--- config.mk ---
export PLATFORM = asap7
export DESIGN_NAME = disp_colour_adapt
export DESIGN_NICKNAME = d
export VERILOG_FILES = /design/src/rtl/disp_colour_adapt_pkg.sv /design/src/rtl/disp_colour_adapt_chan.sv /design/src/rtl/disp_colour_adapt.sv
export SDC_FILE = /design/constraint.sdc
export NUM_CORES = 1
export LEC_CHECK = 0
export BUFFER_PORTS_ARGS = -buffer_cell BUFx2_ASAP7_75t_R
export CELL_PAD_IN_SITES_DETAIL_PLACEMENT = 1
export CELL_PAD_IN_SITES_GLOBAL_PLACEMENT = 1
export CORE_ASPECT_RATIO = 0.75
export CORE_MARGIN = 1
export CORE_UTILIZATION = 45
export CORNER = WC
export DETAILED_ROUTE_END_ITERATION = 12
export GPL_TIMING_DRIVEN = 0
export MAX_ROUTING_LAYER = M5
export PLACE_DENSITY = 0.81
export SYNTH_ARGS = -nofsm -noshare
export SYNTH_HDL_FRONTEND = slang
export SYNTH_SLANG_ARGS = --single-unit
--- constraint.sdc ---
# times in ps, capacitances in fF
create_clock -name clk_pix -period 770 [get_ports clk_pix]
set_input_delay 115.5 -clock clk_pix [delete_from_list [all_inputs] [get_ports clk_pix]]
set_output_delay 115.5 -clock clk_pix [all_outputs]
set_load 0.5 [all_outputs]
--- src/rtl/disp_colour_adapt_pkg.sv ---
// Shared definitions for the display colour adapter: output mode encodings
// and the 2x2 Bayer ordered-dither matrix.
package disp_colour_adapt_pkg;

  typedef enum logic [1:0] {
    MODE_PASS  = 2'd0,
    MODE_BLACK = 2'd1,
    MODE_FILL  = 2'd2,
    MODE_SWAP  = 2'd3
  } mode_e;

  // Bayer matrix [[0,2],[3,1]] indexed [row][col].
  function automatic logic [1:0] bayer_thr(input logic row, input logic col);
    logic [1:0] thr;
    case ({row, col})
      2'b00:   thr = 2'd0;
      2'b01:   thr = 2'd2;
      2'b10:   thr = 2'd3;
      default: thr = 2'd1;
    endcase
    return thr;
  endfunction

endpackage

--- src/rtl/disp_colour_adapt_chan.sv ---
// One colour channel: widen by MSB-first pattern repeat, pass, truncate, or
// ordered dither with saturation; holds the stage-2 output register.
module disp_colour_adapt_chan #(
  parameter int unsigned BPC_IN  = 5,
  parameter int unsigned BPC_OUT = 8,
  parameter int unsigned DITHER  = 1
) (
  input  logic               clk_pix,
  input  logic               rst_pix,
  input  logic               de,
  input  logic [1:0]         t,
  input  logic [BPC_IN-1:0]  din,
  output logic [BPC_OUT-1:0] dout
);

  logic [BPC_OUT-1:0] adapt_c;
  logic [BPC_OUT-1:0] dout_d;
  logic [BPC_OUT-1:0] dout_q;
  logic               unused_ok;

  if (BPC_OUT > BPC_IN) begin : g_widen
    for (genvar i = 0; i < BPC_OUT; i++) begin : g_bit
      localparam int unsigned SRC = BPC_IN - 1 - (i % BPC_IN);
      assign adapt_c[BPC_OUT-1-i] = din[SRC];
    end
    assign unused_ok = ^t;
  end else if (BPC_OUT == BPC_IN) begin : g_equal
    assign adapt_c   = din;
    assign unused_ok = ^t;
  end else if (DITHER == 0) begin : g_trunc
    assign adapt_c   = din[BPC_IN-1 -: BPC_OUT];
    assign unused_ok = ^{t, din};
  end else begin : g_dither
    localparam int unsigned D = BPC_IN - BPC_OUT;
    logic [BPC_IN-1:0] thr_c;
    logic [BPC_IN:0]   sum_c;

    // Threshold scaled so its range spans one discarded LSB step.
    if (D >= 2) begin : g_shl
      assign thr_c = BPC_IN'(t) << (D - 2);
    end else begin : g_half
      assign thr_c = BPC_IN'(t[1]);
    end

    always_comb begin
      sum_c   = {1'b0, din} + {1'b0, thr_c};
      adapt_c = sum_c[BPC_IN] ? '1 : sum_c[BPC_IN-1 -: BPC_OUT];
    end
    assign unused_ok = ^sum_c[D-1:0];
  end

  always_comb begin
    dout_d = de ? adapt_c : '0;
  end

  always_ff @(posedge clk_pix or posedge rst_pix) begin
    if (rst_pix) dout_q <= '0;
    else         dout_q <= dout_d;
  end

  assign dout = dout_q;

endmodule

--- src/rtl/disp_colour_adapt.sv ---
// Pixel output stage: frame-synchronous mode select, RGB width adaptation
// with optional ordered dither, syncs and colour aligned at 2-cycle latency.
module disp_colour_adapt
  import disp_colour_adapt_pkg::*;
#(
  parameter int unsigned         BPC_IN    = 5,
  parameter int unsigned         BPC_OUT   = 8,
  parameter int unsigned         DITHER    = 1,
  parameter logic [3*BPC_IN-1:0] FILL_COLR = 'h0886
) (
  input  logic               clk_pix,
  input  logic               rst_pix,
  input  logic [1:0]         mode,
  input  logic               in_hsync,
  input  logic               in_vsync,
  input  logic               in_de,
  input  logic [BPC_IN-1:0]  in_r,
  input  logic [BPC_IN-1:0]  in_g,
  input  logic [BPC_IN-1:0]  in_b,
  output logic               out_hsync,
  output logic               out_vsync,
  output logic               out_de,
  output logic [BPC_OUT-1:0] out_r,
  output logic [BPC_OUT-1:0] out_g,
  output logic [BPC_OUT-1:0] out_b
);

  logic              hs1_q, hs1_d, vs1_q, vs1_d, de1_q, de1_d;
  logic              hs2_q, hs2_d, vs2_q, vs2_d, de2_q, de2_d;
  logic [BPC_IN-1:0] r1_q, r1_d, g1_q, g1_d, b1_q, b1_d;
  logic [1:0]        t1_q, t1_d;
  logic              xp_q, xp_d, yp_q, yp_d, frame_q, frame_d;
  mode_e             mode_act_q, mode_act_d;
  logic              vs_rise_c, de_fall_c;

  // Stage 1: edge detect, position/frame tracking, mode select, threshold.
  always_comb begin
    vs_rise_c  = in_vsync & ~vs1_q;
    de_fall_c  = ~in_de & de1_q;

    mode_act_d = vs_rise_c ? mode_e'(mode) : mode_act_q;
    xp_d       = de_fall_c ? 1'b0 : (xp_q ^ in_de);
    yp_d       = vs_rise_c ? 1'b0 : (yp_q ^ de_fall_c);
    frame_d    = frame_q ^ vs_rise_c;

    // Threshold follows the pixel's own position, so it is taken before update.
    t1_d  = bayer_thr(yp_q ^ frame_q, xp_q);
    hs1_d = in_hsync;
    vs1_d = in_vsync;
    de1_d = in_de;

    r1_d = in_r;
    g1_d = in_g;
    b1_d = in_b;
    case (mode_act_q)
      MODE_BLACK: begin
        r1_d = '0;
        g1_d = '0;
        b1_d = '0;
      end
      MODE_FILL: begin
        r1_d = FILL_COLR[3*BPC_IN-1 -: BPC_IN];
        g1_d = FILL_COLR[2*BPC_IN-1 -: BPC_IN];
        b1_d = FILL_COLR[BPC_IN-1:0];
      end
      MODE_SWAP: begin
        r1_d = in_b;
        b1_d = in_r;
      end
      default: ;
    endcase

    hs2_d = hs1_q;
    vs2_d = vs1_q;
    de2_d = de1_q;
  end

  always_ff @(posedge clk_pix or posedge rst_pix) begin
    if (rst_pix) begin
      hs1_q      <= 1'b0;
      vs1_q      <= 1'b0;
      de1_q      <= 1'b0;
      r1_q       <= '0;
      g1_q       <= '0;
      b1_q       <= '0;
      t1_q       <= '0;
      xp_q       <= 1'b0;
      yp_q       <= 1'b0;
      frame_q    <= 1'b0;
      mode_act_q <= MODE_PASS;
      hs2_q      <= 1'b0;
      vs2_q      <= 1'b0;
      de2_q      <= 1'b0;
    end else begin
      hs1_q      <= hs1_d;
      vs1_q      <= vs1_d;
      de1_q      <= de1_d;
      r1_q       <= r1_d;
      g1_q       <= g1_d;
      b1_q       <= b1_d;
      t1_q       <= t1_d;
      xp_q       <= xp_d;
      yp_q       <= yp_d;
      frame_q    <= frame_d;
      mode_act_q <= mode_act_d;
      hs2_q      <= hs2_d;
      vs2_q      <= vs2_d;
      de2_q      <= de2_d;
    end
  end

  // Stage 2: per-channel width adaptation and output register.
  disp_colour_adapt_chan #(.BPC_IN(BPC_IN), .BPC_OUT(BPC_OUT), .DITHER(DITHER)) u_chan_r (
    .clk_pix (clk_pix), .rst_pix (rst_pix), .de (de1_q), .t (t1_q), .din (r1_q), .dout (out_r)
  );
  disp_colour_adapt_chan #(.BPC_IN(BPC_IN), .BPC_OUT(BPC_OUT), .DITHER(DITHER)) u_chan_g (
    .clk_pix (clk_pix), .rst_pix (rst_pix), .de (de1_q), .t (t1_q), .din (g1_q), .dout (out_g)
  );
  disp_colour_adapt_chan #(.BPC_IN(BPC_IN), .BPC_OUT(BPC_OUT), .DITHER(DITHER)) u_chan_b (
    .clk_pix (clk_pix), .rst_pix (rst_pix), .de (de1_q), .t (t1_q), .din (b1_q), .dout (out_b)
  );

  assign out_hsync = hs2_q;
  assign out_vsync = vs2_q;
  assign out_de    = de2_q;

endmodule

Word-level counts from Yosys, hierarchy flattened --
Cells that the tools add are included.
Storage, ports and cells: register bits 47, output and inout bits 27, input port bits 22
Operators by class: bitwise gates (word level) 2, multiplexer cells 6, eq/ne operators 3
Operators with widths (count):
- case mux 5 bit (3 select lines) | 2
- 2-to-1 mux 8 bit | 3
- case mux 5 bit (2 select lines) | 1
- == test 2 bit, second input constant | 2
- == test 2 x 1 -> 1 bit, second input constant | 1
- AND 1 bit | 1
- inverter 1 bit | 1

Depth between registers and ports, before layout --
Gate-level depths: netlist of run 1.
depth in word-level cells 2, depth in mapped cells 3, gate-level depth less buffers 3

By module --
Synthesis of run 1 repeated with hierarchy kept, for this count alone.
Second synthesis, totals: cells, all modules 149, area total of the unflattened synthesis 24.422 µm²
By module, submodules not included:
- disp_colour_adapt | cells each 89, sequential area each 10.614 µm², area each 15.848 µm², instances 1
- disp_colour_adapt_chan | cells each 20, sequential area each 1.895 µm², area each 2.858 µm², instances 3

Least setup slack after synthesis of run 1 --
OpenSTA, ideal clock, no wires.
kind reg-to-reg, from reg mode_act_q[1], to reg g1_q[0], buffers on the path 0, data required time 735.8 ps, setup time 34.2 ps, arrival time 217.4 ps, path slack 518.4 ps, cell stages (with the launch flop) 3, cell sequence DFFASRHQNx1 > XNOR2x1 > AND2x2
On the way: longest elaborated chain between the ends 2, elaborated cells on any way between the ends 3, classes of those cells 2 x eq/ne; 1 x mux
RTL lines:
- start, declared | RTL line disp_colour_adapt.sv:33 | mode_e mode_act_q, mode_act_d;
- start signal, assigned | RTL line disp_colour_adapt.sv:105 | mode_act_q <= mode_act_d;
- == test 2 bit / == test 2 x 1 -> 1 bit (equally long branches) | RTL line disp_colour_adapt.sv:55 | case (mode_act_q)
- case mux 5 bit (2 select lines) (*) | RTL line disp_colour_adapt.sv:55
- net g1_d[0] | RTL line disp_colour_adapt.sv:30 | logic [BPC_IN-1:0] r1_q, r1_d, g1_q, g1_d, b1_q, b1_d;
- end signal, assigned | RTL line disp_colour_adapt.sv:99 | g1_q <= g1_d;
- end, declared | RTL line disp_colour_adapt.sv:30
The timed path passes the listed nets; every way through them passes the cells marked *. A chain may end at the register's enable or synchronous reset.

==> impl_metrics.py, run 1 <==
metrics = {
    "run_status": {
        "outcome": "completed",
    },
    "synth": {
        "synth_area_um2": 20.97,
        "ys_seq_area_share_pct": 68.71,
        "yosys_warnings": 1,
        "yosys.area_share.simple_pct": 10.57,
        "synth.avg_cell_area_um2": 0.1823,
        "yosysUniqueCellTypes": 18,
        "synth_adder_area_share_pct": 0.6259,
        "yosys_register_bits": 38,
        "synth_xor_area_share_pct": 0.8345,
        "synth_compound_area_share_pct": 8.554,
        "synth_cells": 115,
        "synth_comb_area_leader": "simple AND/OR/NAND/NOR gates",
    },
    "layout": {
        "layout_commonest_cell": "BUFx2",
        "fin_nets": 231,
        "drive_gt1_share_pct": 43.33,
        "layout_common_cells": "BUFx2, DFFASRHQNx1, TIEHIx1",
        "fin_util_pct": 63.65,
        "area_growth_pct": 34.77,
        "n_antenna_cell": 0,
    },
    "placement": {
        "gp_congestion": 0.5027,
        "dp.final_hpwl_um": 280.9,
        "portBuffers": 48,
    },
    "timing": {
        "tns_ps": 0,
        "max_slew_margin_pct": 63.08,
        "whs_ps": 31.31,
        "min_period_ps": 366.2,
        "worstMarginPinSlew_ps": 118.1,
        "final-hold-violation-count": 0,
        "drv_slew": 0,
        "fin_crit_sh_pct": 47.56,
        "fmax_ghz": 2.731,
        "setup_viol": 0,
        "rsz0062_at_grt": "no",
        "skew_ps": 6.874,
    },
    "global_route": {
        "grt_pass1_wl_um": 566,
        "track_usage_pct": 7.773,
        "overflow": 0,
        "first_global_vias": 1336,
        "grt_max_degree": 17,
    },
    "clock_tree": {
        "htree_levels": 2,
        "ctsHoldBuffers": 0,
        "numCtsBuffers": 5,
        "postCtsSetupBuffers": 0,
        "root_buffer": "BUFx2",
        "cts_tree": "built",
        "cts_sinks": 38,
        "cts.repair.resized": 0,
        "clk_pin_slew_ps": 50,
        "clock_latency_ps": 76,
        "cts_buffer_depth": 2,
    },
    "power_and_ir_drop": {
        "p_int_uw": 57.66,
        "power.switching_uw": 23.71,
        "power_density_nw_per_um2": 2889,
        "vdd_drop_max_uv": 964.3,
        "pwr-share-seq_pct": 52.3,
        "clockPowerShare_pct": 25.8,
        "switching_share_pct": 29.05,
        "combPwrFrac_pct": 21.9,
        "p_leak_nw": 251.7,
    },
    "hold_path": {
        "holdCritPathClass": "in -> reg",
    },
    "worst_setup_path": {
        "cp-end-kind": "output port",
        "cp_max_fo": 2,
        "crit_slowest_cell": "DFFASRHQNx1",
        "crit_chain": "INVx1 > BUFx2 > BUFx2",
        "cp.arrival_ps": 251,
        "critPathLaunchType": "flop",
        "required_ps": 655,
        "cpPeakStageDelay_ps": 97,
        "crit_type": "reg -> out",
        "cp_common_cell": "BUFx2",
    },
    "routing": {
        "vias": 1227,
        "vias_per_cell": 4.869,
        "wl_um": 335,
        "wl_m2_um": 112,
        "first_pass_iters": 3,
        "wl_m3_um": 172,
        "m4_wirelength_um": 27,
        "ant_nets": 0,
        "drc": 0,
        "drt_iter0_drc": 18,
        "drt-wirelength-per-cell_um": 1.329,
    },
    "die": {
        "pin_count": 49,
        "core-area_um2": 44.40,
        "dieArea_um2": 78.17,
        "rows": 21,
        "start_util_pct": 47.22,
        "die-height_um": 7.911,
        "die_w_um": 9.881,
    },
    "run": {
        "drv_cap": 0,
    },
}
-- Yosys cell counts --
cell / count / area, um^2
AND2x2: 4 / 0.3499
AO22x2: 7 / 1.021
TIEHIx1: 1 / 0.04374
NOR2x1: 15 / 1.312
INVx1: 22 / 0.9623
NAND2x1: 3 / 0.2624
BUFx4f: 1 / 0.1166
OA21x2: 5 / 0.5103
MAJx2: 1 / 0.1312
XNOR2x1: 1 / 0.1750
BUFx6f: 1 / 0.1458
AND2x4: 1 / 0.1458
BUFx2: 9 / 0.6561
AO21x1: 3 / 0.2624
BUFx12f: 1 / 0.2624
DFFASRHQNx1: 38 / 14.41
INVx2: 1 / 0.05832
NOR2x2: 1 / 0.1458
-- cell type report --
cell class | count | area [um^2]
buffer | 12 | 1.181
clock buffer | 7 | 0.5103
clock inverter | 1 | 0.07290
fill | 335 | 16.14
inverter | 23 | 1.035
multi-input combinational | 41 | 4.316
sequential | 38 | 14.41
tap | 42 | 1.225
tie | 38 | 1.662
timing repair buffer | 50 | 3.849
-- power groups by stage --
stage | combinational [mW] | clock (mW) | sequential [mW]
6_report | 0.0178 | 0.0211 | 0.0427
5_1_grt | 0.0190 | 0.0230 | 0.0430
4_1_cts | 0.0181 | 0.0216 | 0.0428
3_5_place_dp | 0.0180 | 0 | 0.0438
3_3_place_gp | 0.0171 | 0 | 0.0438
2_1_floorplan | 0.0118 | 0 | 0.0436
-- path summary, 6_finish.rpt --
check | depth (start not counted) | slack [ps] | end | startpoint
min in group asynchronous | 2 | 46 | u_chan_g.dout[0]$_DFF_PP0_ | rst_pix
worst max register to register | 2 | 501 | g1_q[0]$_DFF_PP0_ | mode_act_q[1]$_DFFE_PP0P_
max in group asynchronous | 4 | 590 | mode_act_q[0]$_DFFE_PP0P_ | rst_pix
worst min-delay path | 1 | 31 | de1_q$_DFF_PP0_ | in_de
worst max-delay path | 3 | 404 | out_b[7] | u_chan_b.dout[2]$_DFF_PP0_
worst min register to register | 1 | 64 | u_chan_b.dout[3]$_DFF_PP0_ | b1_q[0]$_DFF_PP0_
-- metrics by stage --
stage	std cells	cell area (um^2)	power, mW	worst slack [ps]
floorplan	152	22.58	0.05539	493.9
global placement	242	27.31	0.06089	430.6
detailed placement	244	27.67	0.06188	496.6
CTS	252	28.26	0.08247	399.0
global route	252	28.26	0.08503	388.9
finish	252	28.26	0.08163	403.8
-- flip-flops by register name, summed over array words and instances (netlist names), 2 cells and up --
name           count
b1_q               5
g1_q               5
r1_q               5
u_chan_b.dout      5
u_chan_g.dout      5
u_chan_r.dout      5
mode_act_q         2
-- logic make-up after synthesis --
family                   after synthesis
flip-flops                            38
buffers and inverters                 35
other                                  1
adder cells (fa/ha/maj)                1
XOR/XNOR                               1
AO/OA/AOI/OAI                         15
AND/OR/NAND/NOR                       24
-- layer usage --
metal  up-vias  share of wire [%]  global-route usage [%]
M7           -                  0                       -
M1         480                  -                       -
M3          66                 51                   12.91
M6           0                  0                       -
M4          28                8.1                   2.844
M2         653                 33                   10.22
M5           0                6.9                   3.387
-- critical path, delay by kind of cell, from the launching register on --
family	cells	cell delay [ps]
buffers and inverters	3	77
DFF	1	97
Note: power is estimated with default switching activity, not from simulation.
==> run 2, diff against run 1 <==
CORE_UTILIZATION = 41   (was 45)
PLACE_DENSITY = 0.75   (was 0.81)
clock period = 360 ps   (was 770 ps; I/O delays follow)
==> impl_metrics.py, run 2 (synthesis results as in run 1) <==
metrics = {
    "worst_setup_path": {
        "critPathLaunchType": "flop",
        "required_ps": 306,
        "reg2regPathDepth": 2,
        "cp.arrival_ps": 249,
        "cp-end-kind": "output port",
        "reg2reg_slack_ps": 86,
        "crit_type": "reg -> out",
        "r2r_start": "mode_act_q[1]$_DFFE_PP0P_",
        "reg2reg_to": "g1_q[4]$_DFF_PP0_",
        "cp_max_fo": 2,
    },
    "power_and_ir_drop": {
        "power_density_nw_per_um2": 6362,
        "power_uw": 190.5,
        "p_leak_nw": 275.7,
        "vdd_drop_max_uv": 2490,
    },
    "layout": {
        "drive_gt1_share_pct": 48.03,
        "fillers": 361,
        "fin_util_pct": 61.42,
        "multi_input_area_um2": 4.316,
        "fin_nets": 251,
        "regArea_um2": 14.41,
        "area_growth_pct": 42.84,
        "layout_common_cells": "BUFx2, DFFASRHQNx1, TIEHIx1",
        "layout_commonest_cell": "BUFx2",
        "stdcell_count": 273,
        "n_antenna_cell": 0,
        "design_area_um2": 29.95,
    },
    "die": {
        "core-area_um2": 48.76,
        "dieArea_um2": 84.04,
        "die_w_um": 10.26,
        "start_util_pct": 43.00,
        "rows": 22,
        "pin_count": 49,
        "die-height_um": 8.193,
    },
    "clock_tree": {
        "clock_latency_ps": 76,
        "cts.repair.resized": 0,
        "ctsHoldBuffers": 18,
        "cts_buffer_depth": 2,
        "numCtsBuffers": 5,
        "clk_pin_slew_ps": 49,
        "htree_levels": 2,
        "cts_sinks": 38,
        "cts_tree": "built",
        "postCtsSetupBuffers": 0,
        "root_buffer": "BUFx2",
    },
    "routing": {
        "first_pass_iters": 2,
        "ant_nets": 0,
        "vias": 1317,
        "wl_um": 356,
        "vias_per_cell": 4.824,
        "drt-wirelength-per-cell_um": 1.304,
        "drc": 0,
        "drt_iter0_drc": 11,
    },
    "global_route": {
        "grt_max_degree": 23,
        "track_usage_pct": 7.506,
        "grt_pass1_wl_um": 598,
        "first_global_vias": 1430,
        "overflow": 0,
    },
    "timing": {
        "setup_viol": 0,
        "drv_slew": 0,
        "min_period_ps": 303.0,
        "fin_crit_sh_pct": 84.16,
        "fmax_ghz": 3.300,
        "rsz0062_at_grt": "no",
        "worstMarginPinSlew_ps": 122.8,
        "whs_ps": 7.106,
        "final-hold-violation-count": 0,
        "max_slew_margin_pct": 61.63,
        "final.setup.worst_slack_ps": 57.01,
        "skew_ps": 8.805,
        "tns_ps": 0,
    },
    "run_status": {
        "outcome": "completed",
    },
    "placement": {
        "dp.final_hpwl_um": 274.7,
        "portBuffers": 48,
        "placed_area_um2": 27.64,
        "place_ws_ps": 94.10,
        "dp.cells": 245,
        "gp_congestion": 0.5361,
    },
    "hold_path": {
        "hp-start": "in_r[1]",
        "min_to": "b1_q[1]$_DFF_PP0_",
        "hold_depth": 2,
        "holdCritPathClass": "in -> reg",
    },
    "run": {
        "drv_cap": 0,
    },
}
[run 2: changes by cell type in the layout (fill, tap and decap cells not counted)]
cell	before	now
BUFx2	64	83
BUFx12f	1	2
INVx3	1	0
BUFx6f	2	1
BUFx10	1	2
[run 2: per-layer routing]
layer / GRT usage, % / wire, um / vias to the layer above
M1: - / - / 520
M2: 9.394 / 103 / 703
M3: 12.68 / 196 / 63
M4: 2.833 / 29 / 31
M5: 3.252 / 26 / 0
M6: - / 0 / 0
M7: - / 0 / -
[run 2: power breakdown]
part | internal, mW | switching, mW
logic | 0.0231 | 0.0176
registers | 0.0860 | 0.00514
clock network | 0.0293 | 0.0290
total | 0.139 | 0.0518
[run 2: area by class of cell]
class / instances / share of cell area (%)
clock buffer: 7 / 2.580
tap: 44 / 4.284
inverter: 23 / 3.457
timing repair buffer: 70 / 17.67
tie: 38 / 5.550
buffer: 12 / 3.944
multi-input combinational: 41 / 14.41
sequential: 38 / 48.10
[run 2: critical path, stage by stage (launching register included)]
cell and delay, ps:
DFFASRHQNx1 94, INVx1 25, BUFx2 31, BUFx2 25
[run 2: worst max-delay path by stage]
stage / endpoint / cells after the start / startpoint / slack, ps
after detailed placement: g1_q[1]$_DFF_PP0_ / 2 / mode_act_q[1]$_DFFE_PP0P_ / 94
after floorplan: g1_q[0]$_DFF_PP0_ / 2 / mode_act_q[1]$_DFFE_PP0P_ / 108
after global placement: b1_q[3]$_DFF_PP0_ / 2 / rst_pix / 80
after global routing: out_b[6] / 3 / u_chan_b.dout[1]$_DFF_PP0_ / 41
final: out_b[6] / 3 / u_chan_b.dout[1]$_DFF_PP0_ / 57
after CTS: out_b[6] / 3 / u_chan_b.dout[1]$_DFF_PP0_ / 54
==> run 3, diff against run 2 <==
clock period = 300 ps   (was 360 ps; I/O delays follow)
==> impl_metrics.py, run 3 (synthesis results as in run 1) <==
metrics = {
    "run_status": {
        "outcome": "completed",
    },
    "die": {
        "die-height_um": 8.193,
        "die_w_um": 10.26,
        "core-area_um2": 48.76,
        "rows": 22,
        "dieArea_um2": 84.04,
        "pin_count": 49,
        "start_util_pct": 43.00,
    },
    "worst_setup_path": {
        "cp_max_fo": 10,
        "cpPeakStageDelay_ps": 125,
        "cp_num_buf_inv": 2,
        "critPathLaunchType": "flop",
        "crit_type": "reg -> reg",
        "crit_slowest_cell": "DFFASRHQNx1",
        "crit_chain": "BUFx12f > NOR2x2 > AO22x2 > BUFx2",
        "cp.arrival_ps": 336,
        "required_ps": 347,
        "critPathTopFamily": "flip-flops",
        "cp-end-kind": "flop",
    },
    "routing": {
        "drt-wirelength-per-cell_um": 1.276,
        "vias": 1300,
        "drt_iter0_drc": 14,
        "vias_per_cell": 4.779,
        "ant_nets": 0,
        "first_pass_iters": 2,
        "wl_um": 347,
        "drc": 0,
    },
    "placement": {
        "placed_area_um2": 27.64,
        "gp_congestion": 0.5361,
        "portBuffers": 48,
        "dp.final_hpwl_um": 274.7,
    },
    "global_route": {
        "grt_pass1_wl_um": 608,
        "overflow": 0,
        "first_global_vias": 1451,
        "track_usage_pct": 7.609,
        "grt_max_degree": 23,
    },
    "clock_tree": {
        "cts_buffer_depth": 2,
        "cts_tree": "built",
        "htree_levels": 2,
        "numCtsBuffers": 5,
        "root_buffer": "BUFx2",
        "clock_latency_ps": 77,
        "cts_sinks": 38,
        "clk_pin_slew_ps": 54,
    },
    "layout": {
        "layout_common_cells": "BUFx2, DFFASRHQNx1, TIEHIx1",
        "area_growth_pct": 42.49,
        "fillers": 365,
        "multi_input_area_um2": 4.316,
        "drive_gt1_share_pct": 47.81,
        "layout_commonest_cell": "BUFx2",
        "fin_nets": 250,
        "regArea_um2": 14.41,
        "n_antenna_cell": 0,
        "fin_util_pct": 61.27,
        "design_area_um2": 29.87,
    },
    "run": {
        "drv_cap": 0,
    },
    "timing": {
        "tns_ps": 0,
        "fin_crit_sh_pct": 96.29,
        "skew_ps": 9.362,
        "fmax_ghz": 3.462,
        "final-hold-violation-count": 0,
        "worstMarginPinSlew_ps": 123.8,
        "min_period_ps": 288.9,
        "setup_viol": 0,
        "drv_slew": 0,
        "max_slew_margin_pct": 61.32,
        "rsz0062_at_grt": "no",
    },
    "hold_path": {
        "holdCritPathClass": "in -> async",
    },
    "power_and_ir_drop": {
        "vdd_drop_max_uv": 2934,
        "p_leak_nw": 270.9,
        "power_density_nw_per_um2": 7659,
    },
}
-- run 3: cell count changes in the layout (fill, tap and decap cells not counted) --
cell / previous run / this run
BUFx2: 83 / 82
-- run 3: layout make-up --
| cell class | instances | area share [%] |
|---|---|---|
| clock buffers | 7 | 2.587 |
| inverters | 23 | 3.465 |
| multi-input cells | 41 | 14.45 |
| well taps | 44 | 4.295 |
| flip-flops and latches | 38 | 48.22 |
| plain buffers | 4 | 2.001 |
| repair buffers | 77 | 19.42 |
| tie cells | 38 | 5.564 |
-- run 3: metrics by stage --
stage | setup slack [ps] | instances | total power, mW | hold WS, ps
after floorplan | 48.38 | 152 | 0.1419 | 26.14
after global placement | 28.81 | 244 | 0.1561 | 51.83
after detailed placement | 34.10 | 245 | 0.1582 | 51.90
after CTS | 2.790 | 279 | 0.2319 | 0.6925
after global routing | 0.6772 | 272 | 0.2369 | 6.468
final | 11.13 | 272 | 0.2288 | 10.45
-- run 3: worst paths after layout --
| check | startpoint | endpoint | slack (ps) | depth (start not counted) |
|---|---|---|---|---|
| min reg2reg | b1_q[1]$_DFF_PP0_ | u_chan_b.dout[4]$_DFF_PP0_ | 64 | 1 |
| max | mode_act_q[0]$_DFFE_PP0P_ | r1_q[2]$_DFF_PP0_ | 11 | 4 |
| max in group asynchronous | rst_pix | b1_q[3]$_DFF_PP0_ | 185 | 4 |
| min in group clk_pix | in_hsync | hs1_q$_DFF_PP0_ | 11 | 3 |
| min | rst_pix | out_hsync$_DFF_PP0_ | 10 | 3 |
| max reg2reg | mode_act_q[0]$_DFFE_PP0P_ | r1_q[2]$_DFF_PP0_ | 11 | 4 |
-- run 3: worst register-to-register path: cells and delay by family, from the launching register on --
kind | cells | stage delay, ps
DFF | 1 | 125
AOI/OAI and AO/OA | 1 | 39
buffers and inverters | 2 | 71
and+or+nand+nor | 1 | 27
-- run 3: timing repair --
action | 4_1_cts | 5_1_grt
setup buffers | 0 | 0
setup endpoints to repair | 0 | 8
resized for setup | 0 | 0
endpoints found under the hold margin | 35 | 1
hold buffers | 27 | 1
-- run 3: report_power, final --
part / total, mW / internal (mW) / leakage, nW / switching [mW]
Sequential: 0.110 / 0.103 / 84.7 / 0.00619
Combinational: 0.0490 / 0.0277 / 173 / 0.0211
Clock: 0.0702 / 0.0352 / 13.2 / 0.0350
Total: 0.229 / 0.166 / 271 / 0.0624
-- run 3: layer usage --
layer  up-vias  GRT usage, %  wire length (um)
M6           0             -                 0
M3          57         13.21               189
M7           -             -                 0
M1         517             -                 -
M4          31         2.684                27
M2         695         9.347               105
M5           0         3.201                24
